This design was run with modified .lib files in place of the original ASAP7 PDK's. Gate delays, capacitances and power were changed (see the excerpt below), so these are not the results of the original ASAP7. The PDK's .lef, .gds and wire RC files are unchanged.

--- src/rtl/bcd_xs3_pkg.sv ---
// rtl/bcd_xs3_pkg.sv - shared types and constants for the BCD-to-Excess-3 sequencer
package bcd_xs3_pkg;

   typedef enum logic [1:0] {
      IDLE = 2'd0,
      CONV = 2'd1,
      DONE = 2'd2
   } state_t;

   localparam logic [3:0] XS3_OFFSET  = 4'd3;
   localparam logic [3:0] BCD_MAX     = 4'd9;
   localparam logic [3:0] XS3_INVALID = 4'h0;

endpackage

--- src/rtl/bcd_xs3_digit.sv ---
// rtl/bcd_xs3_digit.sv - combinational one-digit BCD to Excess-3 converter
module bcd_xs3_digit
   import bcd_xs3_pkg::*;
(
   input  logic [3:0] bcd,
   output logic [3:0] xs3,
   output logic       err
);

   // Non-decimal digits yield a code that can never appear in legal XS3 output.
   always_comb begin
      err = (bcd > BCD_MAX);
      xs3 = err ? XS3_INVALID : (bcd + XS3_OFFSET);
   end

endmodule

--- src/rtl/bcd_xs3_seq.sv ---
// rtl/bcd_xs3_seq.sv - multi-digit BCD to Excess-3 sequencer over one shared digit converter
module bcd_xs3_seq
   import bcd_xs3_pkg::*;
#(
   parameter int DIGITS = 4
) (
   input  logic                  clk,
   input  logic                  rst_n,
   input  logic                  in_valid,
   output logic                  in_ready,
   input  logic [4*DIGITS-1:0]   in_bcd,
   output logic                  out_valid,
   input  logic                  out_ready,
   output logic [4*DIGITS-1:0]   out_xs3,
   output logic [DIGITS-1:0]     out_err_mask,
   output logic                  out_err,
   output logic                  busy
);

   localparam int IDX_W = (DIGITS > 1) ? $clog2(DIGITS) : 1;

   state_t              state;
   state_t              state_next;
   logic [IDX_W-1:0]    idx;
   logic [4*DIGITS-1:0] src;
   logic [4*DIGITS-1:0] result;
   logic [DIGITS-1:0]   mask;
   logic [3:0]          digit_in;
   logic [3:0]          digit_xs3;
   logic                digit_err;
   logic                last_digit;

   assign last_digit = (idx == IDX_W'(DIGITS - 1));

   always_comb begin
      digit_in = '0;
      for (int i = 0; i < DIGITS; i++) begin
         if (idx == IDX_W'(i)) digit_in = src[4*i +: 4];
      end
   end

   bcd_xs3_digit u_digit (
      .bcd (digit_in),
      .xs3 (digit_xs3),
      .err (digit_err)
   );

   always_ff @(posedge clk or negedge rst_n) begin
      if (!rst_n) state <= IDLE;
      else        state <= state_next;
   end

   always_comb begin
      state_next = state;
      case (state)
         IDLE:    if (in_valid)   state_next = CONV;
         CONV:    if (last_digit) state_next = DONE;
         DONE:    if (out_ready)  state_next = IDLE;
         default:                 state_next = IDLE;
      endcase
   end

   // Handshake outputs decode state only, so no input reaches an output combinationally.
   always_comb begin
      in_ready  = (state == IDLE);
      busy      = (state == CONV);
      out_valid = (state == DONE);
   end

   always_ff @(posedge clk or negedge rst_n) begin
      if (!rst_n) begin
         src    <= '0;
         idx    <= '0;
         result <= '0;
         mask   <= '0;
      end else begin
         case (state)
            IDLE: begin
               if (in_valid) begin
                  src    <= in_bcd;
                  idx    <= '0;
                  result <= '0;
                  mask   <= '0;
               end
            end
            CONV: begin
               for (int i = 0; i < DIGITS; i++) begin
                  if (idx == IDX_W'(i)) begin
                     result[4*i +: 4] <= digit_xs3;
                     mask[i]          <= digit_err;
                  end
               end
               idx <= idx + 1'b1;
            end
            default: ;
         endcase
      end
   end

   assign out_xs3      = result;
   assign out_err_mask = mask;
   assign out_err      = |mask;

endmodule

--- config.mk ---
export PLATFORM = asap7
export DESIGN_NAME = bcd_xs3_seq
export DESIGN_NICKNAME = d
export VERILOG_FILES = /design/src/rtl/bcd_xs3_pkg.sv /design/src/rtl/bcd_xs3_digit.sv /design/src/rtl/bcd_xs3_seq.sv
export SDC_FILE = /design/constraint.sdc
export NUM_CORES = 1
export LEC_CHECK = 0
export ABC_AREA = 1
export BUFFER_PORTS_ARGS = -buffer_cell BUFx2_ASAP7_75t_R
export CAP_MARGIN = 15
export CORE_MARGIN = 1.5
export CORE_UTILIZATION = 35
export CORNER = WC
export CTS_CLUSTER_DIAMETER = 25
export DETAILED_ROUTE_END_ITERATION = 7
export PLACE_DENSITY = 0.58
export SLEW_MARGIN = 20
export SYNTH_ARGS = -nofsm -noshare
export SYNTH_HDL_FRONTEND = slang
export SYNTH_SLANG_ARGS = --single-unit
export WC_NLDM_LIB_FILES = /design/modified/asap7sc7p5t_AO_RVT_SS_nldm_211120.lib /design/modified/asap7sc7p5t_INVBUF_RVT_SS_nldm_220122.lib /design/modified/asap7sc7p5t_OA_RVT_SS_nldm_211120.lib /design/modified/asap7sc7p5t_SIMPLE_RVT_SS_nldm_211120.lib /design/modified/asap7sc7p5t_SEQ_RVT_SS_nldm_220123.lib
--- constraint.sdc ---
# times in ps, capacitances in fF
create_clock -name clk -period 646 [get_ports clk]
set_clock_uncertainty 15 [all_clocks]
set_input_delay 64.6 -clock clk [delete_from_list [all_inputs] [get_ports clk]]
set_output_delay 64.6 -clock clk [all_outputs]
set_load 3 [all_outputs]
--- asap7_excerpts/config.mk ---
# From asap7/config.mk (excerpt)
# A value set with ?= is a default, which the design's own settings replace.
export DONT_USE_CELLS          = *x1p*_ASAP7* *xp*_ASAP7*
export DONT_USE_CELLS          += SDF* ICG*
export MIN_ROUTING_LAYER       ?= M2
export MIN_CLK_ROUTING_LAYER   ?= M4
export MAX_ROUTING_LAYER       ?= M7
--- asap7_excerpts/tech.lef ---
# From asap7/lef/asap7_tech_1x_201209.lef (excerpt)
LAYER M2
  TYPE ROUTING ;
  DIRECTION HORIZONTAL ;
  WIDTH 0.018 ;
  PITCH 0.045 0.036 ;
END M2
LAYER M3
  TYPE ROUTING ;
  DIRECTION VERTICAL ;
  PITCH 0.036 ;
  WIDTH 0.018 ;
END M3
LAYER M4
  TYPE ROUTING ;
  DIRECTION HORIZONTAL ;
  PITCH 0.048 ;
  WIDTH 0.024 ;
END M4
LAYER M5
  TYPE ROUTING ;
  DIRECTION VERTICAL ;
  PITCH 0.048 ;
  WIDTH 0.024 ;
END M5
LAYER M6
  TYPE ROUTING ;
  DIRECTION HORIZONTAL ;
  PITCH 0.064 ;
  WIDTH 0.032 ;
END M6
LAYER M7
  TYPE ROUTING ;
  DIRECTION VERTICAL ;
  PITCH 0.064 ;
  WIDTH 0.032 ;
  TYPE ROUTING ;
  DIRECTION VERTICAL ;
END M7
# From asap7/lef/asap7sc7p5t_28_R_1x_220121a.lef (excerpt)
SITE asap7sc7p5t
  CLASS CORE ;
  SIZE 0.054 BY 0.270 ;
END asap7sc7p5t
--- asap7_excerpts/setRC.tcl ---
# From asap7/setRC.tcl (excerpt)
# Resistance in kohm and capacitance in fF, per um of wire. Final timing uses extracted values instead.
set_layer_rc -layer M2 -resistance 4.62311E-02 -capacitance 1.84542E-01
set_layer_rc -layer M3 -resistance 3.63251E-02 -capacitance 1.53955E-01
set_layer_rc -layer M4 -resistance 2.03083E-02 -capacitance 1.89434E-01
set_layer_rc -layer M5 -resistance 1.93005E-02 -capacitance 1.71593E-01
set_layer_rc -layer M6 -resistance 1.18619E-02 -capacitance 1.76146E-01
set_layer_rc -layer M7 -resistance 1.25311E-02 -capacitance 1.47030E-01
set_wire_rc -signal -resistance 3.23151E-02 -capacitance 1.73323E-01
set_wire_rc -clock -resistance 5.13971E-02 -capacitance 1.44549E-01
--- asap7_excerpts/modified/cells.lib ---
/* modified .lib: these are not the original PDK's values */
/* An excerpt, not the whole library; the values are the modified ones that the flow read. Cells:
   for some kinds of gate, the type with the most instances after synthesis of run 1. It also covers
   part of the worst setup path after synthesis of run 1. Delay tables are given for some arcs of
   that path, cut to the rows and columns near its slews and loads. Of an arc's conditions, only
   those that set its delay on the path are kept. The other tables are samples, cut to their first
   index points. All files have the units and conditions of the first. Everything else is left out.
   */
/* /design/modified/asap7sc7p5t_AO_RVT_SS_nldm_211120.lib (modified) */
library (asap7sc7p5t_AO_RVT_SS_nldm_211120) {
  delay_model : table_lookup;
  capacitive_load_unit (1,ff);
  leakage_power_unit : "1pW";
  time_unit : "1ps";
  voltage_unit : "1V";
  nom_voltage : 0.63;
  lu_table_template (delay_template_7x7_x1) {
    variable_1 : input_net_transition;
    variable_2 : total_output_net_capacitance;
  }
  cell (AO21x1_ASAP7_75t_R) {
    area : 0.08748;
    leakage_power () {
      value : 654.184;
    }
    pin (Y) {
      direction : output;
      function : "(A1 * A2) + (B)";
      max_capacitance : 46.08;
    }
    pin (A1) {
      direction : input;
      capacitance : 0.550521;
      rise_capacitance : 0.550521;
      fall_capacitance : 0.542554;
    }
    pin (A2) {
      direction : input;
      capacitance : 0.56523;
      rise_capacitance : 0.564975;
      fall_capacitance : 0.56523;
    }
    pin (B) {
      direction : input;
      capacitance : 0.566181;
      rise_capacitance : 0.562115;
      fall_capacitance : 0.566181;
    }
  }
  cell (AOI21x1_ASAP7_75t_R) {
    area : 0.11664;
    pin (Y) {
      direction : output;
      function : "(!A1 * !B) + (!A2 * !B)";
      max_capacitance : 23.04;
      timing () {
        related_pin : "A2";
        timing_sense : negative_unate;
        timing_type : combinational;
        cell_rise (delay_template_7x7_x1) {
          index_1 ("20, 40, 80");
          index_2 ("2.88, 5.76, 11.52");
          values ( \
            "30.0667, 46.8749, 80.3889", \
            "34.7011, 51.517, 85.1379", \
            "42.7294, 61.0079, 94.5815" \
          );
        }
      }
    }
    pin (A1) {
      direction : input;
      capacitance : 1.10151;
      rise_capacitance : 1.09227;
      fall_capacitance : 1.10151;
    }
    pin (A2) {
      direction : input;
      capacitance : 0.947327;
      rise_capacitance : 0.947327;
      fall_capacitance : 0.94492;
    }
    pin (B) {
      direction : input;
      capacitance : 1.14099;
      rise_capacitance : 1.14099;
      fall_capacitance : 1.13874;
    }
  }
}
/* /design/modified/asap7sc7p5t_INVBUF_RVT_SS_nldm_220122.lib (modified) */
library (asap7sc7p5t_INVBUF_RVT_SS_nldm_211120) {
  lu_table_template (delay_template_7x7_x1) {
    variable_1 : input_net_transition;
    variable_2 : total_output_net_capacitance;
  }
  cell (BUFx12f_ASAP7_75t_R) {
    area : 0.26244;
    pin (Y) {
      direction : output;
      function : "A";
      max_capacitance : 368.64;
      timing () {
        related_pin : "A";
        timing_sense : positive_unate;
        timing_type : combinational;
        cell_fall (delay_template_7x7_x1) {
          index_1 ("80, 160");
          index_2 ("5.76, 11.52");
          values ( \
            "60.0863, 65.0012", \
            "77.401, 82.825" \
          );
        }
      }
    }
    pin (A) {
      direction : input;
      capacitance : 2.45864;
      rise_capacitance : 2.45864;
      fall_capacitance : 2.45755;
    }
  }
  cell (BUFx2_ASAP7_75t_R) {
    area : 0.0729;
    leakage_power () {
      value : 980.668;
    }
    pin (Y) {
      direction : output;
      function : "A";
      max_capacitance : 92.16;
    }
    pin (A) {
      direction : input;
      capacitance : 0.572345;
      rise_capacitance : 0.572345;
      fall_capacitance : 0.572204;
    }
  }
  cell (INVx1_ASAP7_75t_R) {
    area : 0.04374;
    leakage_power () {
      value : 558.655;
    }
    pin (Y) {
      direction : output;
      function : "!A";
      max_capacitance : 46.08;
      timing () {
        related_pin : "A";
        timing_sense : negative_unate;
        timing_type : combinational;
        cell_rise (delay_template_7x7_x1) {
          index_1 ("5, 10");
          index_2 ("0.72, 1.44");
          values ( \
            "9.63795, 14.1846", \
            "11.3543, 15.9323" \
          );
        }
      }
    }
    pin (A) {
      direction : input;
      capacitance : 0.538252;
      rise_capacitance : 0.538252;
      fall_capacitance : 0.537644;
    }
  }
}
/* /design/modified/asap7sc7p5t_OA_RVT_SS_nldm_211120.lib (modified) */
library (asap7sc7p5t_OA_RVT_SS_nldm_211120) {
  lu_table_template (delay_template_7x7_x1) {
    variable_1 : input_net_transition;
    variable_2 : total_output_net_capacitance;
  }
  power_lut_template (power_template_7x7_x1) {
    variable_1 : input_transition_time;
    variable_2 : total_output_net_capacitance;
  }
  cell (OAI21x1_ASAP7_75t_R) {
    area : 0.11664;
    leakage_power () {
      value : 1393.72;
    }
    pin (Y) {
      direction : output;
      function : "(!A1 * !A2) + (!B)";
      max_capacitance : 46.08;
      timing () {
        related_pin : "B";
        timing_sense : negative_unate;
        timing_type : combinational;
        when : "(!A1 * A2)";
        cell_fall (delay_template_7x7_x1) {
          index_1 ("20, 40, 80");
          index_2 ("1.44, 2.88");
          values ( \
            "17.6595, 23.4016", \
            "23.0371, 29.6262", \
            "30.5503, 39.3412" \
          );
        }
      }
      internal_power () {
        related_pin : "B";
        when : "(!A1 * A2)";
        rise_power (power_template_7x7_x1) {
          index_1 ("5, 10");
          index_2 ("0.72, 1.44, 2.88");
          values ( \
            "0.229075, 0.231942, 0.234457", \
            "0.225004, 0.227864, 0.231919" \
          );
        }
      }
    }
    pin (A1) {
      direction : input;
      capacitance : 0.81231;
      rise_capacitance : 0.81231;
      fall_capacitance : 0.804599;
    }
    pin (A2) {
      direction : input;
      capacitance : 0.69075;
      rise_capacitance : 0.69075;
      fall_capacitance : 0.689274;
    }
    pin (B) {
      direction : input;
      capacitance : 0.922372;
      rise_capacitance : 0.921646;
      fall_capacitance : 0.922372;
    }
  }
}
/* /design/modified/asap7sc7p5t_SIMPLE_RVT_SS_nldm_211120.lib (modified) */
library (asap7sc7p5t_SIMPLE_RVT_SS_nldm_211120) {
  lu_table_template (delay_template_7x7_x1) {
    variable_1 : input_net_transition;
    variable_2 : total_output_net_capacitance;
  }
  power_lut_template (power_template_7x7_x1) {
    variable_1 : input_transition_time;
    variable_2 : total_output_net_capacitance;
  }
  cell (AND3x1_ASAP7_75t_R) {
    area : 0.08748;
    leakage_power () {
      value : 693.588;
    }
    pin (Y) {
      direction : output;
      function : "(A * B * C)";
      max_capacitance : 46.08;
      timing () {
        related_pin : "A";
        timing_sense : positive_unate;
        timing_type : combinational;
        cell_rise (delay_template_7x7_x1) {
          index_1 ("5, 10");
          index_2 ("0.72, 1.44, 2.88");
          values ( \
            "42.3955, 50.1079, 63.4877", \
            "43.9958, 51.6627, 65.0808" \
          );
        }
      }
    }
    pin (A) {
      direction : input;
      capacitance : 0.416988;
      rise_capacitance : 0.415755;
      fall_capacitance : 0.416988;
    }
    pin (B) {
      direction : input;
      capacitance : 0.388461;
      rise_capacitance : 0.388461;
      fall_capacitance : 0.381508;
    }
    pin (C) {
      direction : input;
      capacitance : 0.387861;
      rise_capacitance : 0.387861;
      fall_capacitance : 0.379564;
    }
  }
  cell (NAND2x1_ASAP7_75t_R) {
    area : 0.08748;
    leakage_power () {
      value : 407.96;
    }
    pin (Y) {
      direction : output;
      function : "(!A) + (!B)";
      max_capacitance : 46.08;
      internal_power () {
        related_pin : "B";
        rise_power (power_template_7x7_x1) {
          index_1 ("5, 10");
          index_2 ("0.72, 1.44, 2.88");
          values ( \
            "0.103739, 0.106984, 0.109344", \
            "0.0994783, 0.103541, 0.106355" \
          );
        }
      }
    }
    pin (A) {
      direction : input;
      capacitance : 0.702923;
      rise_capacitance : 0.702923;
      fall_capacitance : 0.678239;
    }
    pin (B) {
      direction : input;
      capacitance : 0.702577;
      rise_capacitance : 0.702508;
      fall_capacitance : 0.702577;
    }
  }
  cell (NAND2x2_ASAP7_75t_R) {
    area : 0.1458;
    pin (Y) {
      direction : output;
      function : "(!A) + (!B)";
      max_capacitance : 92.16;
      timing () {
        related_pin : "B";
        timing_sense : negative_unate;
        timing_type : combinational;
        cell_fall (delay_template_7x7_x1) {
          index_1 ("40, 80, 160, 320");
          index_2 ("1.44, 2.88");
          values ( \
            "17.0797, 21.9471", \
            "21.8761, 28.606", \
            "27.4999, 36.7501", \
            "33.6695, 46.2084" \
          );
        }
      }
    }
    pin (A) {
      direction : input;
      capacitance : 1.36133;
      rise_capacitance : 1.36133;
      fall_capacitance : 1.31505;
    }
    pin (B) {
      direction : input;
      capacitance : 1.45232;
      rise_capacitance : 1.45232;
      fall_capacitance : 1.45057;
    }
  }
  cell (NOR2x2_ASAP7_75t_R) {
    area : 0.1458;
    leakage_power () {
      value : 2055.85;
    }
    pin (Y) {
      direction : output;
      function : "(!A * !B)";
      max_capacitance : 92.16;
      timing () {
        related_pin : "B";
        timing_sense : negative_unate;
        timing_type : combinational;
        cell_rise (delay_template_7x7_x1) {
          index_1 ("20, 40");
          index_2 ("2.88, 5.76");
          values ( \
            "28.7836, 41.2968", \
            "36.2829, 49.7742" \
          );
        }
      }
    }
    pin (A) {
      direction : input;
      capacitance : 1.4119;
      rise_capacitance : 1.37166;
      fall_capacitance : 1.4119;
    }
    pin (B) {
      direction : input;
      capacitance : 1.50323;
      rise_capacitance : 1.50323;
      fall_capacitance : 1.50127;
    }
  }
  cell (OR4x1_ASAP7_75t_R) {
    area : 0.10206;
    leakage_power () {
      value : 692.077;
    }
    pin (Y) {
      direction : output;
      function : "(A) + (B) + (C) + (D)";
      max_capacitance : 46.08;
      timing () {
        related_pin : "A";
        timing_sense : positive_unate;
        timing_type : combinational;
        cell_rise (delay_template_7x7_x1) {
          index_1 ("5, 10");
          index_2 ("0.72, 1.44, 2.88");
          values ( \
            "28.6131, 35.8563, 49.7324", \
            "31.3946, 38.6391, 52.5909" \
          );
        }
      }
    }
    pin (A) {
      direction : input;
      capacitance : 0.609387;
      rise_capacitance : 0.609387;
      fall_capacitance : 0.606287;
    }
    pin (B) {
      direction : input;
      capacitance : 0.560868;
      rise_capacitance : 0.553829;
      fall_capacitance : 0.560868;
    }
    pin (C) {
      direction : input;
      capacitance : 0.556438;
      rise_capacitance : 0.547742;
      fall_capacitance : 0.556438;
    }
    pin (D) {
      direction : input;
      capacitance : 0.577441;
      rise_capacitance : 0.56682;
      fall_capacitance : 0.577441;
    }
  }
  cell (TIEHIx1_ASAP7_75t_R) {
    area : 0.04374;
    leakage_power () {
      value : 0.609401;
    }
    pin (H) {
      direction : output;
      function : "1";
    }
  }
}
/* /design/modified/asap7sc7p5t_SEQ_RVT_SS_nldm_220123.lib (modified) */
library (asap7sc7p5t_SEQ_RVT_SS_nldm_220123) {
  lu_table_template (delay_template_7x7) {
    variable_1 : input_net_transition;
    variable_2 : total_output_net_capacitance;
  }
  power_lut_template (passive_power_template_7x1) {
    variable_1 : input_transition_time;
  }
  cell (DFFASRHQNx1_ASAP7_75t_R) {
    area : 0.37908;
    leakage_power () {
      value : 2843.12;
    }
    pin (QN) {
      direction : output;
      function : "IQN";
      max_capacitance : 46.08;
      timing () {
        related_pin : "CLK";
        timing_sense : non_unate;
        timing_type : rising_edge;
        cell_fall (delay_template_7x7) {
          index_1 ("5, 10");
          index_2 ("2.88, 5.76");
          values ( \
            "168.308, 201.599", \
            "171.315, 204.583" \
          );
        }
      }
    }
    pin (CLK) {
      direction : input;
      capacitance : 0.429642;
      rise_capacitance : 0.429642;
      fall_capacitance : 0.429062;
      internal_power () {
        when : "(!D * !RESETN * !SETN * !QN)";
        rise_power (passive_power_template_7x1) {
          index_1 ("5, 10");
          values ( \
            "0.120993, 0.120097" \
          );
        }
      }
    }
    pin (D) {
      direction : input;
      capacitance : 0.522533;
      rise_capacitance : 0.522533;
      fall_capacitance : 0.516476;
    }
    pin (RESETN) {
      direction : input;
      capacitance : 0.696985;
      rise_capacitance : 0.696985;
      fall_capacitance : 0.694055;
    }
    pin (SETN) {
      direction : input;
      capacitance : 1.01615;
      rise_capacitance : 1.01615;
      fall_capacitance : 1.01564;
    }
    ff (IQN,IQNN) {
      clear : "!SETN";
      clocked_on : "CLK";
      next_state : "!D";
      preset : "!RESETN";
    }
  }
}
(results with the modified .lib)
# --- Word-level counts from Yosys, hierarchy flattened ---
# Index checks and enable logic that the tools add are counted.
classes:
  n_addsub: 2
  multipliers: 0
  div: 0
  magnitude_cmp: 1
  n_eq_ne: 11
  shift: 0
  n_mux: 23
  bitwise: 0
  reduce_logical: 11
ops:
  columns: ["cell", "n"]
  rows:
  - ["2-to-1 mux 4 bit", 10]
  - ["case mux 16 bit (2 select lines)", 1]
  - ["2-to-1 mux 16 bit", 1]
  - ["AND reduction 3 bit", 5]
  - ["inequality test 2 x 1 -> 1 bit (second input constant)", 5]
  - ["2-to-1 mux 2 bit", 4]
  - ["case mux 4 bit (2 select lines)", 1]
  - ["== test 2 bit (second input constant)", 3]
  - ["case mux 2 bit (3 select lines)", 1]
  - ["adder 4 x 2 -> 4 bit (second input constant)", 1]
  - ["== test 2 x 1 -> 1 bit (second input constant)", 2]
  - ["greater-than comparator 4 bit (second input constant)", 1]
  - ["logical NOT 2 bit", 2]
  - ["2-to-1 mux 1 bit", 4]
  - ["case mux 2 bit (2 select lines)", 1]
  - ["AND reduction 2 bit", 2]
  - ["OR reduction 4 bit", 1]
  - ["adder 2 x 1 -> 2 bit (second input constant)", 1]
  - ["inequality test 2 bit (second input constant)", 1]
  - ["nonzero test 2 bit", 1]
word_totals:
  regBits: 40
  latch_bits: 0
  ramBits: 0
  rom_bits: 0
  inputBits: 20
  output_inout_bits: 24
  wordCells: 59
  n_memories: 0

# --- Logic depth before layout (Yosys ltp) ---
# Gate-level depths: netlist of run 1.
logic_depth:
  word_depth: 9
  depth_mapped: 10
  ltp_nobuf: 9

# --- Cells and area by module ---
# A second synthesis of run 1 with hierarchy kept.
hier_totals:
  cells_unflattened: 239
  hier_area_um2: 32.309
modules_own_cells:
  columns: ["mod", "instances", "cells_each", "area_each_um2", "seq_area_each_um2"]
  rows:
  - ["bcd_xs3_seq", 1, 220, 30.705, 15.163]
  - ["bcd_xs3_digit", 1, 19, 1.604, 0.000]

# --- Worst setup path after synthesis of run 1 ---
# Ideal clock, no wire load.
synth_timing:
  path_kind: "register -> register"
  from: "register idx[0]"
  to: "register result[12] (netlist: out_xs3[12])"
  setup_time_ps: 60.6
  arrival_time_ps: 437.7
  t_required_ps: 570.4
  path_slack_ps: 132.8
  path_stages_with_launch: 9
  n_path_buf: 1
  period_less_slack_ps: 513.2
  cell_sequence: "DFFASRHQNx1 BUFx12f NAND3x1 OAI21x1 NOR2x2 NAND2x2 AOI21x1 NAND2x2 OAI21x1"
synth_between:
  elab_chain_len: 9
  word_cells_on_any_way: 15
  classes_between: "1 x add/sub; 1 x order compare; 4 x eq/ne; 7 x mux; 2 x reduce/logical"
synth_lines:
  columns: ["element", "line", "rtl"]
  rows:
  - ["start: declaration", "bcd_xs3_seq.sv:24", "logic [IDX_W-1:0] idx;"]
  - ["start signal: assignment", "bcd_xs3_seq.sv:93", "idx <= idx + 1'b1;"]
  - ["logical NOT 2 bit", "bcd_xs3_seq.sv:38", "if (idx == IDX_W'(i)) digit_in = src[4*i +: 4];"]
  - ["2-to-1 mux 4 bit (4 in a row)", "bcd_xs3_seq.sv:38", null]
  - ["adder 4 x 2 -> 4 bit / greater-than comparator 4 bit (equally long branches)", "bcd_xs3_digit.sv:13, bcd_xs3_digit.sv:12", null]
  - ["2-to-1 mux 4 bit", "bcd_xs3_digit.sv:13", "xs3 = err ? XS3_INVALID : (bcd + XS3_OFFSET);"]
  - ["2-to-1 mux 4 bit", "bcd_xs3_seq.sv:88", "if (idx == IDX_W'(i)) begin"]
  - ["case mux 16 bit (2 select lines)", "bcd_xs3_seq.sv:77", "case (state)"]
  - ["end signal: indexed assignment", "bcd_xs3_seq.sv:89", "result[4*i +: 4] <= digit_xs3;"]
  - ["end: declaration", "bcd_xs3_seq.sv:26", "logic [4*DIGITS-1:0] result;"]
# Several ways; a longest one is shown, not always the timed one. The select of a mux whose other input is x is not followed.
# A chain may end at the register's enable or synchronous reset.

# --- Worst setup path in the final report of run 1 ---
layout_timing:
  from: "register state[1]"
  to: "output port in_ready"
layout_between:
  elab_chain_len: 1
layout_lines:
  columns: ["element", "line", "rtl"]
  rows:
  - ["start: declaration", "bcd_xs3_seq.sv:22", "state_t state;"]
  - ["start signal: assignment", "bcd_xs3_seq.sv:50", "else state <= state_next;"]
  - ["logical NOT 2 bit", "bcd_xs3_seq.sv:65", "in_ready = (state == IDLE);"]
  - ["end: declaration", "bcd_xs3_seq.sv:10", "output logic in_ready,"]
# Every way passes these cells.

# --- The excerpt's cells in the synthesized netlist of run 1 ---
synth_cells_by_type:
  columns: ["cell_type", "n", "area_um2"]
  rows:
  - ["INVx1", 46, 2.012]
  - ["NAND2x1", 44, 3.849]
  - ["DFFASRHQNx1", 40, 15.163]
  - ["OAI21x1", 27, 3.149]
  - ["AO21x1", 16, 1.400]
  - ["AND3x1", 12, 1.050]
  - ["BUFx2", 7, 0.510]
  - ["NAND2x2", 6, 0.875]
  - ["BUFx12f", 2, 0.525]
  - ["NOR2x2", 2, 0.292]
  - ["AOI21x1", 1, 0.117]
  - ["OR4x1", 1, 0.102]
  - ["TIEHIx1", 1, 0.044]
  - ["other types (9)", 31, 3.922]
  - ["total", 236, 33.009]

# --- Cell delays on the worst setup path before layout of run 1 ---
# Ideal clock, no wire load.
synth_launch:
  path_kind: "register -> register"
  launch_clock_arrival_ps: 0.0
synth_arcs:
  columns: ["cell_type", "pins", "edges", "input_transition_ps", "fanout", "load_cap_fF", "arc_delay_ps", "t_out_ps"]
  rows:
  - ["DFFASRHQNx1", "CLK -> QN", "rise -> fall", 0.0, 2, 3.49, 172.3, 172.3]
  - ["BUFx12f", "A -> Y", "fall -> fall", 106.6, 10, 7.70, 67.6, 239.9]
  - ["NAND3x1", "C -> Y", "fall -> rise", 24.6, 1, 0.92, 27.7, 267.5]
  - ["OAI21x1", "B -> Y", "rise -> fall", 32.4, 2, 2.04, 23.6, 291.1]
  - ["NOR2x2", "B -> Y", "fall -> rise", 30.5, 3, 3.07, 33.6, 324.7]
  - ["NAND2x2", "B -> Y", "rise -> fall", 44.1, 2, 1.86, 19.1, 343.8]
  - ["AOI21x1", "A2 -> Y", "fall -> rise", 20.8, 4, 5.72, 46.8, 390.6]
  - ["NAND2x2", "B -> Y", "rise -> fall", 87.8, 4, 2.76, 28.8, 419.4]
  - ["OAI21x1", "A2 -> Y", "fall -> rise", 33.4, 1, 0.52, 18.2, 437.7]
synth_capture:
  arrival_time_ps: 437.7
  t_required_ps: 570.4
  path_slack_ps: 132.8

(results with the modified .lib)
==> results of run 1 <==
-- logic make-up (layout without fill, tap and decap cells) --
kind of cell	count (synthesis)	after routing	synth area share, %
compound gates	52	52	16.9
buf+inv	63	141	11.1
flops	40	40	45.9
other cells	1	40	0.133
simple gates	80	80	25.9
-- layout make-up --
type / count / area share (%)
well taps: 70 / 4.83
clock buffers: 7 / 1.69
tie cells: 40 / 4.14
repair buffers: 82 / 14.2
multi-input cells: 132 / 33.5
inverters: 52 / 5.80
flip-flops and latches: 40 / 35.9
-- cells in the final DEF, fill, tap and decap left out, drive strengths merged --
master     netlist  final
BUF             11     89
INV             52     52
NAND2           50     50
DFFASRHQN       40     40
TIEHI            1     40
OAI21           27     27
AO21            16     16
NAND3           13     13
AND3            12     12
OA21             5      5
NOR2             4      4
OAI22            2      2
OR4              1      1
AOI21            1      1
AO32             1      1
-- worst paths after layout --
path,from,endpoint,depth (start not counted)
setup / recovery,state[1],in_ready,4
hold / removal,in_bcd[14],src[14],4
setup reg to reg,idx[0],out_xs3[12],8
hold reg to reg,out_xs3[13],out_xs3[13],3
max in group asynchronous,rst_n,src[10],4
min in group asynchronous,rst_n,state[1],4
-- power groups by stage --
stage | clock, uW | combinational, uW | sequential, uW
6_report | 26.0 | 182 | 56.9
5_1_grt | 28.0 | 196 | 58.3
4_1_cts | 26.6 | 185 | 57.2
3_5_place_dp | 0 | 182 | 58.2
3_3_place_gp | 0 | 181 | 58.2
2_1_floorplan | 0 | 158 | 58.1
-- tightest hold or removal path, stage by stage --
cell,delay [ps]
BUFx2,30
BUFx2,35
AND3x1,31
AO21x1,25
-- repair_timing --
action	CTS	global route
hold buffers	30	3
hold endpoints to repair	39	3
setup endpoints to repair	0	0
setup buffers	0	0
-- sequential cells by signal, summed over array words and instances (netlist names) --
register and count:
idx 2, out_err_mask 4, out_xs3 16, src 16, state 2
-- metrics by stage --
step / setup WS (ps) / area [sq um]
floorplan: 133 / 34.7
global route: 30.7 / 42.2
detailed placement: 106 / 39.1
CTS: 46.3 / 42.0
finish: 55.5 / 42.2
global placement: 110 / 39.1
-- per-layer routing --
| metal | share of wire, % | GRT usage [%] | vias to the layer above |
|---|---|---|---|
| M5 | 2.7 | 1.15 | 0 |
| M1 | - | - | 918 |
| M7 | 0 | 0 | - |
| M2 | 43 | 10.7 | 1181 |
| M6 | 0 | 0 | 0 |
| M3 | 45 | 8.89 | 106 |
| M4 | 9.3 | 2.09 | 18 |
==> run summary, run 1 <==
POWER AND IR DROP
--------------------------------------------------------------------------------------
Part of the total power dissipated in sequential elements ...............        21.5%
Clock network fraction of total power ...................................         9.8%
Combinational share of power ............................................        68.7%
Leak ....................................................................     0.227 uW
Power per Cell Area ..................................................... 6270 nW/um^2
Total design power ......................................................       265 uW
Largest voltage drop on the vdd net .....................................    0.00180 V
Share of total power consumed by net switching ..........................        58.0%
Switching power .........................................................       154 uW
Int Power ...............................................................       111 uW

YOSYS
--------------------------------------------------------------------------------------
Number of distinct standard cells referenced by the synthesized netlist .           22
Mean instance size in the synthesized netlist ...........................  0.140 sq um
Number of synthesized register bits .....................................           40
Biggest area contributors in the synthesized netlist .................... DFFASRHQNx1 (46%), NAND2x1 (12%), OAI21x1 (9.5%)
Proportion of synthesized chip area in sequential cells .................        45.9%
Yosys warning count .....................................................            1
Synth area leader .......................................................  DFFASRHQNx1
Share of synthesized flip-flops with an asynchronous set or reset .......         100%
Synthesized area ........................................................   33.0 sq um
Portion of synthesized cell area occupied by the leading cell type ......        45.9%
Most used standard cells in the synthesized netlist ..................... INVx1 (46), NAND2x1 (44), DFFASRHQNx1 (40)
Leading register cell type out of synthesis .............................  DFFASRHQNx1
Number of instances in the synthesized netlist ..........................          236
Cell with the most instances after synthesis ............................        INVx1

FLOORPLANNING
--------------------------------------------------------------------------------------
Number of placed I/O pins ...............................................           44
Core area ...............................................................   91.3 sq um
Die span in y ...........................................................      12.7 um
Starting density of the core ............................................        36.1%
Cell row count ..........................................................           35
Die Area ................................................................    162 sq um
Horizontal die dimension ................................................      12.7 um

CTS
--------------------------------------------------------------------------------------
Clock tree from TritonCTS ...............................................        built
Number of H-tree levels .................................................            2
Quantity of gates resized following cts .................................            0
Number of buffers on the longest clock path .............................            2
Clk sinks ...............................................................           40
Clock transition at path regs ...........................................        72 ps
Clk root buf ............................................................        BUFx2
Clock latency at the later pin of the worst-skew pair ...................       109 ps
Number of buffers created by CTS ........................................            5

GRT
--------------------------------------------------------------------------------------
Total routing usage reported by global routing ..........................        4.65%
Maximum number of pins on one net before global-route repair ............           21
Global-route wire length before repair ..................................       993 um
Total gr overflow .......................................................            0
Vias in the first global route ..........................................         2155

TIMING
--------------------------------------------------------------------------------------
Tcrit/Tclk final ........................................................        91.4%
Worst hold slack across all endpoints ...................................      4.43 ps
Endpoints failing hold ..................................................            0
Max_slew headroom .......................................................        44.6%
Highest attainable clock frequency ......................................     1690 MHz
Count of final setup violators ..........................................            0
RSZ-0062 raised after global routing ....................................           no
Accumulated negative setup slack ........................................         0 ps
Worst-Margin Slew .......................................................       177 ps
Shortest period the worst path allows ...................................       591 ps
Final Max Slew Viols ....................................................            0

ROUTING
--------------------------------------------------------------------------------------
Post-route DRC violation count ..........................................            0
M2 WL ...................................................................       254 um
Detailed-route via count ................................................         2223
M4 WL post-DR ...........................................................        55 um
Detail Route M3 WL ......................................................       264 um
Total iterations of the first detailed-routing run ......................            2
Number of antenna-violating nets in the routed design ...................            0
Final WL ................................................................       590 um
Initial detailed-routing violation count ................................           68
Avg Vias per Cell .......................................................         5.26
Mean routed wirelength per cell .........................................      1.39 um

SETUP PATH
--------------------------------------------------------------------------------------
Category of the most critical setup path ................................ register to output pin
Sequence of cells on the critical path .................................. NAND2x1, INVx1, BUFx2, BUFx2
Worst path bufs/invs ....................................................            3
Longest individual stage delay on the worst path ........................       204 ps
Critical path capture point type ........................................   output pin
Cell repeated most along the worst path .................................        BUFx2
Data arrival, critical path .............................................       511 ps
Required time worst endpoint ............................................       566 ps
Gate family responsible for the most delay along the worst path .........   flip-flops
Slowest cell on crit path ...............................................  DFFASRHQNx1
Register-to-register setup slack ........................................        90 ps
Worst-path fanout max ...................................................           13
Critical path startpoint category .......................................     register

PLACED DESIGN
--------------------------------------------------------------------------------------
Count of input and output buffers .......................................           43
HPWL reported at the end of detailed placement ..........................       466 um
Routability cong. .......................................................        0.504
Number of placed instances, taps included ...............................          383

MIN PATH
--------------------------------------------------------------------------------------
Class of the worst hold path ............................................ input port to register

LAYOUT
--------------------------------------------------------------------------------------
Share of layout cells above drive strength 1 ............................        30.9%
Area occupied by multi-input gates ......................................   14.1 sq um
Number of nets at the end of the flow ...................................          373
Diode insertion count for antenna repair ................................            0
Number of filler cells placed in the layout .............................          509
Final Core Density ......................................................        46.2%
Signed area change from the synthesized netlist to the final layout .....        28.0%
Final standard cell count with taps included and fillers excluded .......          423
Register area ...........................................................   15.2 sq um

RUN
--------------------------------------------------------------------------------------
Max cap viols ...........................................................            0

RUN STATUS
--------------------------------------------------------------------------------------
Status .................................................................. finished clean

Power figures use the tool's default switching activity.
==> run 2, diff against run 1 <==
==> constraint.sdc (replaced) <==
# times in ps, capacitances in fF
create_clock -name clk -period 710 [get_ports clk]
set_clock_uncertainty 15 [all_clocks]
set_input_delay 71 -clock clk [delete_from_list [all_inputs] [get_ports clk]]
set_output_delay 71 -clock clk [all_outputs]
set_load 3 [all_outputs]
(results with the modified .lib)
==> run summary, run 2 (same netlist as run 1, synthesis figures left out) <==
RUN
----------------------------------------------------------------------------------
Max cap viols .......................................................            0   unchanged

TIMING
----------------------------------------------------------------------------------
Shortest period the worst path allows ...............................       586 ps
Final Max Slew Viols ................................................            0   unchanged
Highest attainable clock frequency ..................................     1710 MHz
Endpoints failing hold ..............................................            0   unchanged
Max_slew headroom ...................................................        46.5%   was 44.6%
Worst setup margin ..................................................       124 ps   was 55.5 ps
Worst-Margin Slew ...................................................       171 ps   was 177 ps
Count of final setup violators ......................................            0   unchanged
Accumulated negative setup slack ....................................         0 ps   unchanged
RSZ-0062 raised after global routing ................................           no   unchanged
Tcrit/Tclk final ....................................................        82.6%

ROUTING
----------------------------------------------------------------------------------
M2 WL ...............................................................       256 um   was 254 um
Avg Vias per Cell ...................................................         5.34   was 5.26
Initial detailed-routing violation count ............................           57   was 68
M4 WL post-DR .......................................................        53 um   was 55 um
Final WL ............................................................       591 um   was 590 um
Number of antenna-violating nets in the routed design ...............            0   unchanged
Total iterations of the first detailed-routing run ..................            3   was 2
Detail Route M3 WL ..................................................       266 um   was 264 um
Post-route DRC violation count ......................................            0   unchanged
Detailed-route via count ............................................         2250   was 2223
Mean routed wirelength per cell .....................................      1.40 um   was 1.39 um

FLOORPLANNING
----------------------------------------------------------------------------------
Starting density of the core ........................................        36.1%   unchanged
Number of placed I/O pins ...........................................           44   unchanged
Die Area ............................................................    162 sq um   unchanged
Die span in y .......................................................      12.7 um   unchanged
Cell row count ......................................................           35   unchanged
Horizontal die dimension ............................................      12.7 um   unchanged
Core area ...........................................................   91.3 sq um   unchanged

SETUP PATH
----------------------------------------------------------------------------------
Data arrival, critical path .........................................       500 ps   was 511 ps
Register-to-register setup slack ....................................       125 ps   was 90 ps
Category of the most critical setup path ............................ register to output pin   unchanged
Depth of the worst register-to-register path ........................            8   unchanged
Worst-path fanout max ...............................................            6   was 13
Reg2Reg Launch Point ................................................       idx[0]   unchanged
Reg2reg end .........................................................  out_xs3[12]   unchanged
Worst setup endpoint ................................................         busy   was in_ready
Critical path capture point type ....................................   output pin   unchanged
Critical path startpoint category ...................................     register   unchanged
Required time worst endpoint ........................................       624 ps   was 566 ps
Setup crit start ....................................................     state[1]   unchanged

MIN PATH
----------------------------------------------------------------------------------
Class of the worst hold path ........................................ input port to register   unchanged

CTS
----------------------------------------------------------------------------------
Clk root buf ........................................................        BUFx2   unchanged
Number of buffers inserted to repair setup after CTS ................            0   unchanged
Clock latency at the later pin of the worst-skew pair ...............       110 ps   was 109 ps
Total of hold buffers inserted after clock tree synthesis ...........           27   was 30
Number of buffers on the longest clock path .........................            2   unchanged
Number of buffers created by CTS ....................................            5   unchanged
Clk sinks ...........................................................           40   unchanged
Number of H-tree levels .............................................            2   unchanged
Clock transition at path regs .......................................        70 ps   was 72 ps
Clock tree from TritonCTS ...........................................        built   unchanged
Quantity of gates resized following cts .............................            0   unchanged

POWER AND IR DROP
----------------------------------------------------------------------------------
Switching power .....................................................       139 uW   was 154 uW
Combinational share of power ........................................        68.9%   was 68.7%
Largest voltage drop on the vdd net .................................    0.00149 V   was 0.00180 V
Part of the total power dissipated in sequential elements ...........        22.0%   was 21.5%
Int Power ...........................................................      98.5 uW   was 111 uW
Leak ................................................................     0.224 uW   was 0.227 uW
Share of total power consumed by net switching ......................        58.4%   was 58.0%
Clock network fraction of total power ...............................         9.2%   was 9.8%
Power per Cell Area ................................................. 5660 nW/um^2   was 6270 nW/um^2

LAYOUT
----------------------------------------------------------------------------------
Leading cell type in the layout, fill and taps excluded .............        BUFx2   unchanged
Non-Filler Cell Area, Final .........................................   41.9 sq um   was 42.2 sq um
Diode insertion count for antenna repair ............................            0   unchanged
Signed area change from the synthesized netlist to the final layout .        27.0%   was 28.0%
Number of nets at the end of the flow ...............................          370   was 373
Final Core Density ..................................................        45.9%   was 46.2%
Share of layout cells above drive strength 1 ........................        29.9%   was 30.9%
Most frequent cells in the layout ................................... BUFx2 (84), INVx1 (48), NAND2x1 (44)   was BUFx2 (87), INVx1 (46), NAND2x1 (44)
Final standard cell count with taps included and fillers excluded ...          421   was 423

GRT
----------------------------------------------------------------------------------
Vias in the first global route ......................................         2068   was 2155
Total routing usage reported by global routing ......................        4.71%   was 4.65%
Global-route wire length before repair ..............................      1.00 mm   was 993 um
Total gr overflow ...................................................            0   unchanged
Maximum number of pins on one net before global-route repair ........           21   unchanged

PLACED DESIGN
----------------------------------------------------------------------------------
Placement Setup Slack ...............................................       138 ps   was 106 ps
Routability cong. ...................................................        0.507   was 0.504
Number of placed instances, taps included ...........................          381   was 383
Post-Place Cell Area ................................................   39.0 sq um   was 39.1 sq um
Count of input and output buffers ...................................           43   unchanged
HPWL reported at the end of detailed placement ......................       452 um   was 466 um

RUN STATUS
----------------------------------------------------------------------------------
Status .............................................................. finished clean   unchanged

## run 2: routing by layer
layer	vias up	part of all wire, %	global-route usage, %
M2	1216	43	11.1
M5	0	2.4	1.30
M1	913	-	-
M3	99	45	8.76
M6	0	0	0
M7	-	0	0
M4	22	9.0	2.04
## run 2: cell type report
class / instances / area (sq um)
inverters: 52 / 2.45
repair buffers: 79 / 5.76
tie cells: 40 / 1.75
well taps: 70 / 2.04
flip-flops and latches: 40 / 15.2
clock buffers: 6 / 0.539
clock inverters: 2 / 0.0875
fillers: 496 / 49.4
multi-input cells: 132 / 14.1
## run 2: power groups by stage
stage                     clock, uW  combinational [uW]  sequential, uW
after detailed placement          0                 164            53.1
after global placement            0                 163            53.2
final                          21.7                 164            52.2
after global routing           24.0                 177            53.4
after floorplan                   0                 144            52.9
after CTS                      22.6                 166            52.3
## run 2: how the worst min path moves through the flow
stage / depth (start not counted) / slack, ps / from / end
floorplan: 0 / 10 / rst_n / idx[0]
global placement: 2 / 68 / out_ready / state[1]
detailed placement: 2 / 68 / out_ready / state[1]
CTS: 4 / 3 / in_bcd[13] / src[13]
global route: 4 / 0.3 / in_bcd[11] / src[11]
finish: 4 / 9 / in_bcd[11] / src[11]
## run 2: critical path: stages (launching register included)
cell,delay (ps)
DFFASRHQNx1,208
NAND2x1,77
INVx2,40
BUFx2,63
## run 2: through the flow
step           power, uW  hold slack [ps]
2_1_floorplan        197             10.2
3_3_place_gp         216             67.7
3_5_place_dp         217             68.4
4_1_cts              241             2.88
5_1_grt              255            0.260
6_report             238             8.62
==> run 3, diff against run 2 <==
--- a/config.mk
+++ b/config.mk
@@ -13,7 +13,7 @@
 export CORNER = WC
 export CTS_CLUSTER_DIAMETER = 25
 export DETAILED_ROUTE_END_ITERATION = 7
-export PLACE_DENSITY = 0.58
+export PLACE_DENSITY = 0.6
 export SLEW_MARGIN = 20
 export SYNTH_ARGS = -nofsm -noshare
 export SYNTH_HDL_FRONTEND = slang
==> constraint.sdc (replaced) <==
# times in ps, capacitances in fF
create_clock -name clk -period 503 [get_ports clk]
set_clock_uncertainty 15 [all_clocks]
set_input_delay 50.3 -clock clk [delete_from_list [all_inputs] [get_ports clk]]
set_output_delay 50.3 -clock clk [all_outputs]
set_load 3 [all_outputs]
(results with the modified .lib)
==> run summary, run 3 (same netlist as run 1, synthesis figures left out) <==
GRT
----------------------------------------------------------------------------------
Total routing usage reported by global routing ......................        4.93%   was 4.71%
M3 track demand over resource in global routing .....................        9.78%   was 8.76%
Most crowded layer after global routing .............................           M2   unchanged
Maximum number of pins on one net before global-route repair ........           22   was 21
Vias in the first global route ......................................         2339   was 2068
M2 Use GR ...........................................................        11.2%   was 11.1%
Global-route wire length before repair ..............................      1.07 mm   was 1.00 mm
M4 demand-to-capacity share in global routing .......................        1.85%   was 2.04%
Total gr overflow ...................................................            0   unchanged

TIMING
----------------------------------------------------------------------------------
Count of final setup violators ......................................           23   was 0
Worst setup margin ..................................................     -34.7 ps   was 124 ps
RSZ-0062 raised after global routing ................................          yes   was no
Shortest period the worst path allows ...............................       538 ps
Tcrit/Tclk final ....................................................         107%
Final Max Slew Viols ................................................            0   unchanged
Worst-Margin Slew ...................................................       157 ps   was 171 ps
Endpoints failing hold ..............................................            0   unchanged
Highest attainable clock frequency ..................................     1860 MHz
Max_slew headroom ...................................................        50.8%   was 46.5%

PLACED DESIGN
----------------------------------------------------------------------------------
HPWL reported at the end of detailed placement ......................       465 um   was 452 um
Post-Place Cell Area ................................................   39.9 sq um   was 39.0 sq um
Placement Setup Slack ...............................................     -47.1 ps   was 138 ps
Number of placed instances, taps included ...........................          391   was 381
Routability cong. ...................................................        0.519   was 0.507
Count of input and output buffers ...................................           43   unchanged

SETUP PATH
----------------------------------------------------------------------------------
Gate family responsible for the most delay along the worst path .....   flip-flops   unchanged
Critical path startpoint category ...................................     register   unchanged
Sequence of cells on the critical path .............................. BUFx6f, NAND3x2, OAI21x1, NOR2x2, NAND2x2, AOI21x1, NAND2x2, OAI21x1   was NAND2x1, INVx2, BUFx2
Worst-path fanout max ...............................................            8   was 6
Critical path capture point type ....................................     register   was output pin
Required time worst endpoint ........................................       559 ps   was 624 ps
Worst path bufs/invs ................................................            1   was 2
Longest individual stage delay on the worst path ....................       207 ps   was 208 ps
Data arrival, critical path .........................................       593 ps   was 500 ps
Category of the most critical setup path ............................ register to register   was register to output pin
Slowest cell on crit path ...........................................  DFFASRHQNx1   unchanged

LAYOUT
----------------------------------------------------------------------------------
Register area .......................................................   15.2 sq um   unchanged
Number of nets at the end of the flow ...............................          420   was 370
Final standard cell count with taps included and fillers excluded ...          471   was 421
Number of filler cells placed in the layout .........................          472   was 496
Final Core Density ..................................................        51.2%   was 45.9%
Most frequent cells in the layout ................................... BUFx2 (118), INVx1 (42), NAND2x1 (42)   was BUFx2 (84), INVx1 (48), NAND2x1 (44)
Area occupied by multi-input gates ..................................   14.5 sq um   was 14.1 sq um
Diode insertion count for antenna repair ............................            0   unchanged
Leading cell type in the layout, fill and taps excluded .............        BUFx2   unchanged
Non-Filler Cell Area, Final .........................................   46.7 sq um   was 41.9 sq um
Share of layout cells above drive strength 1 ........................        41.1%   was 29.9%
Signed area change from the synthesized netlist to the final layout .        41.6%   was 27.0%

CTS
----------------------------------------------------------------------------------
Clk sinks ...........................................................           40   unchanged
Number of buffers on the longest clock path .........................            2   unchanged
Clock latency at the later pin of the worst-skew pair ...............       114 ps   was 110 ps
Number of H-tree levels .............................................            2   unchanged
Number of buffers created by CTS ....................................            5   unchanged
Clock tree from TritonCTS ...........................................        built   unchanged
Clock transition at path regs .......................................        77 ps   was 70 ps
Clk root buf ........................................................        BUFx2   unchanged

FLOORPLANNING
----------------------------------------------------------------------------------
Number of placed I/O pins ...........................................           44   unchanged
Die Area ............................................................    162 sq um   unchanged
Die span in y .......................................................      12.7 um   unchanged
Cell row count ......................................................           35   unchanged
Core area ...........................................................   91.3 sq um   unchanged
Horizontal die dimension ............................................      12.7 um   unchanged
Starting density of the core ........................................        36.1%   unchanged

RUN STATUS
----------------------------------------------------------------------------------
Status .............................................................. complete, but fails checks   was finished clean
Violations in the final reports ..................................... negative setup slack

POWER AND IR DROP
----------------------------------------------------------------------------------
Power per Cell Area ................................................. 8110 nW/um^2   was 5660 nW/um^2
Largest voltage drop on the vdd net .................................    0.00235 V   was 0.00149 V
Leak ................................................................     0.271 uW   was 0.224 uW
Total design power ..................................................       379 uW   was 238 uW

ROUTING
----------------------------------------------------------------------------------
Total iterations of the first detailed-routing run ..................            2   was 3
Final WL ............................................................       639 um   was 591 um
Detailed-route via count ............................................         2491   was 2250
Initial detailed-routing violation count ............................           46   was 57
Number of antenna-violating nets in the routed design ...............            0   unchanged
Mean routed wirelength per cell .....................................      1.36 um   was 1.40 um
Post-route DRC violation count ......................................            0   unchanged
Avg Vias per Cell ...................................................         5.29   was 5.34

RUN
----------------------------------------------------------------------------------
Max cap viols .......................................................            0   unchanged

MIN PATH
----------------------------------------------------------------------------------
Class of the worst hold path ........................................ input port to asynchronous set/reset pin   was input port to register

==> run 3: cell count changes in the layout (fill, tap and decap cells not counted), sizes merged <==
| cell | change |
|---|---|
| BUF | +50 |
==> run 3: path summary, 6_finish.rpt <==
check	startpoint	end	slack [ps]	cells after the start
min in group clk	out_ready	state[1]	24	6
worst max register to register	idx[0]	out_xs3[12]	-35	8
worst min-delay path	rst_n	out_err_mask[1]	20	5
worst min register to register	out_xs3[15]	out_xs3[15]	118	3
worst max-delay path	idx[0]	out_xs3[12]	-35	8
max in group asynchronous	rst_n	state[0]	375	5
==> run 3: timing repair <==
| action | in CTS | in global routing |
|---|---|---|
| setup buffers | 7 | 6 |
| pin swaps | 4 | 5 |
| endpoints found under the setup margin | 40 | 24 |
| hold buffers | 58 | 0 |
| endpoints found under the hold margin | 39 | 0 |
| gates cloned | 1 | 0 |
| gates resized for setup | 24 | 4 |
==> run 3: stage by stage <==
stage	setup TNS, ps	hold WS, ps
floorplan	-60.1	-10.5
global placement	-589	47.6
detailed placement	-784	48.3
CTS	-797	20.8
global route	-1084	16.9
finish	-634	20.5
==> run 3: power by group <==
group / leakage [uW] / total (uW) / internal [uW] / switching [uW]
Clock: 0.00661 / 34.8 / 9.68 / 25.1
Combinational: 0.202 / 271 / 91.1 / 179
Sequential: 0.0627 / 73.5 / 62.6 / 10.9
==> run 3: tightest hold or removal path, cell delays in order <==
cell and delay [ps]:
BUFx2 25, BUFx2 31, BUFx2 31, BUFx2 37, BUFx3 76
==> run 3: cell type report <==
| type | instances | area share (%) |
|---|---|---|
| clock buffer | 6 | 1.22 |
| clock inverter | 2 | 0.343 |
| inverter | 52 | 5.43 |
| multi-input combinational | 132 | 31.1 |
| sequential | 40 | 32.4 |
| tap | 70 | 4.37 |
| tie | 40 | 3.74 |
| timing repair buffer | 129 | 21.4 |
==> run 3: metal layers <==
metal | vias to the layer above | wire (um)
M3 | 92 | 315
M4 | 22 | 43
M5 | 0 | 16
M2 | 1365 | 264
M1 | 1012 | -
M6 | 0 | 0
M7 | - | 0
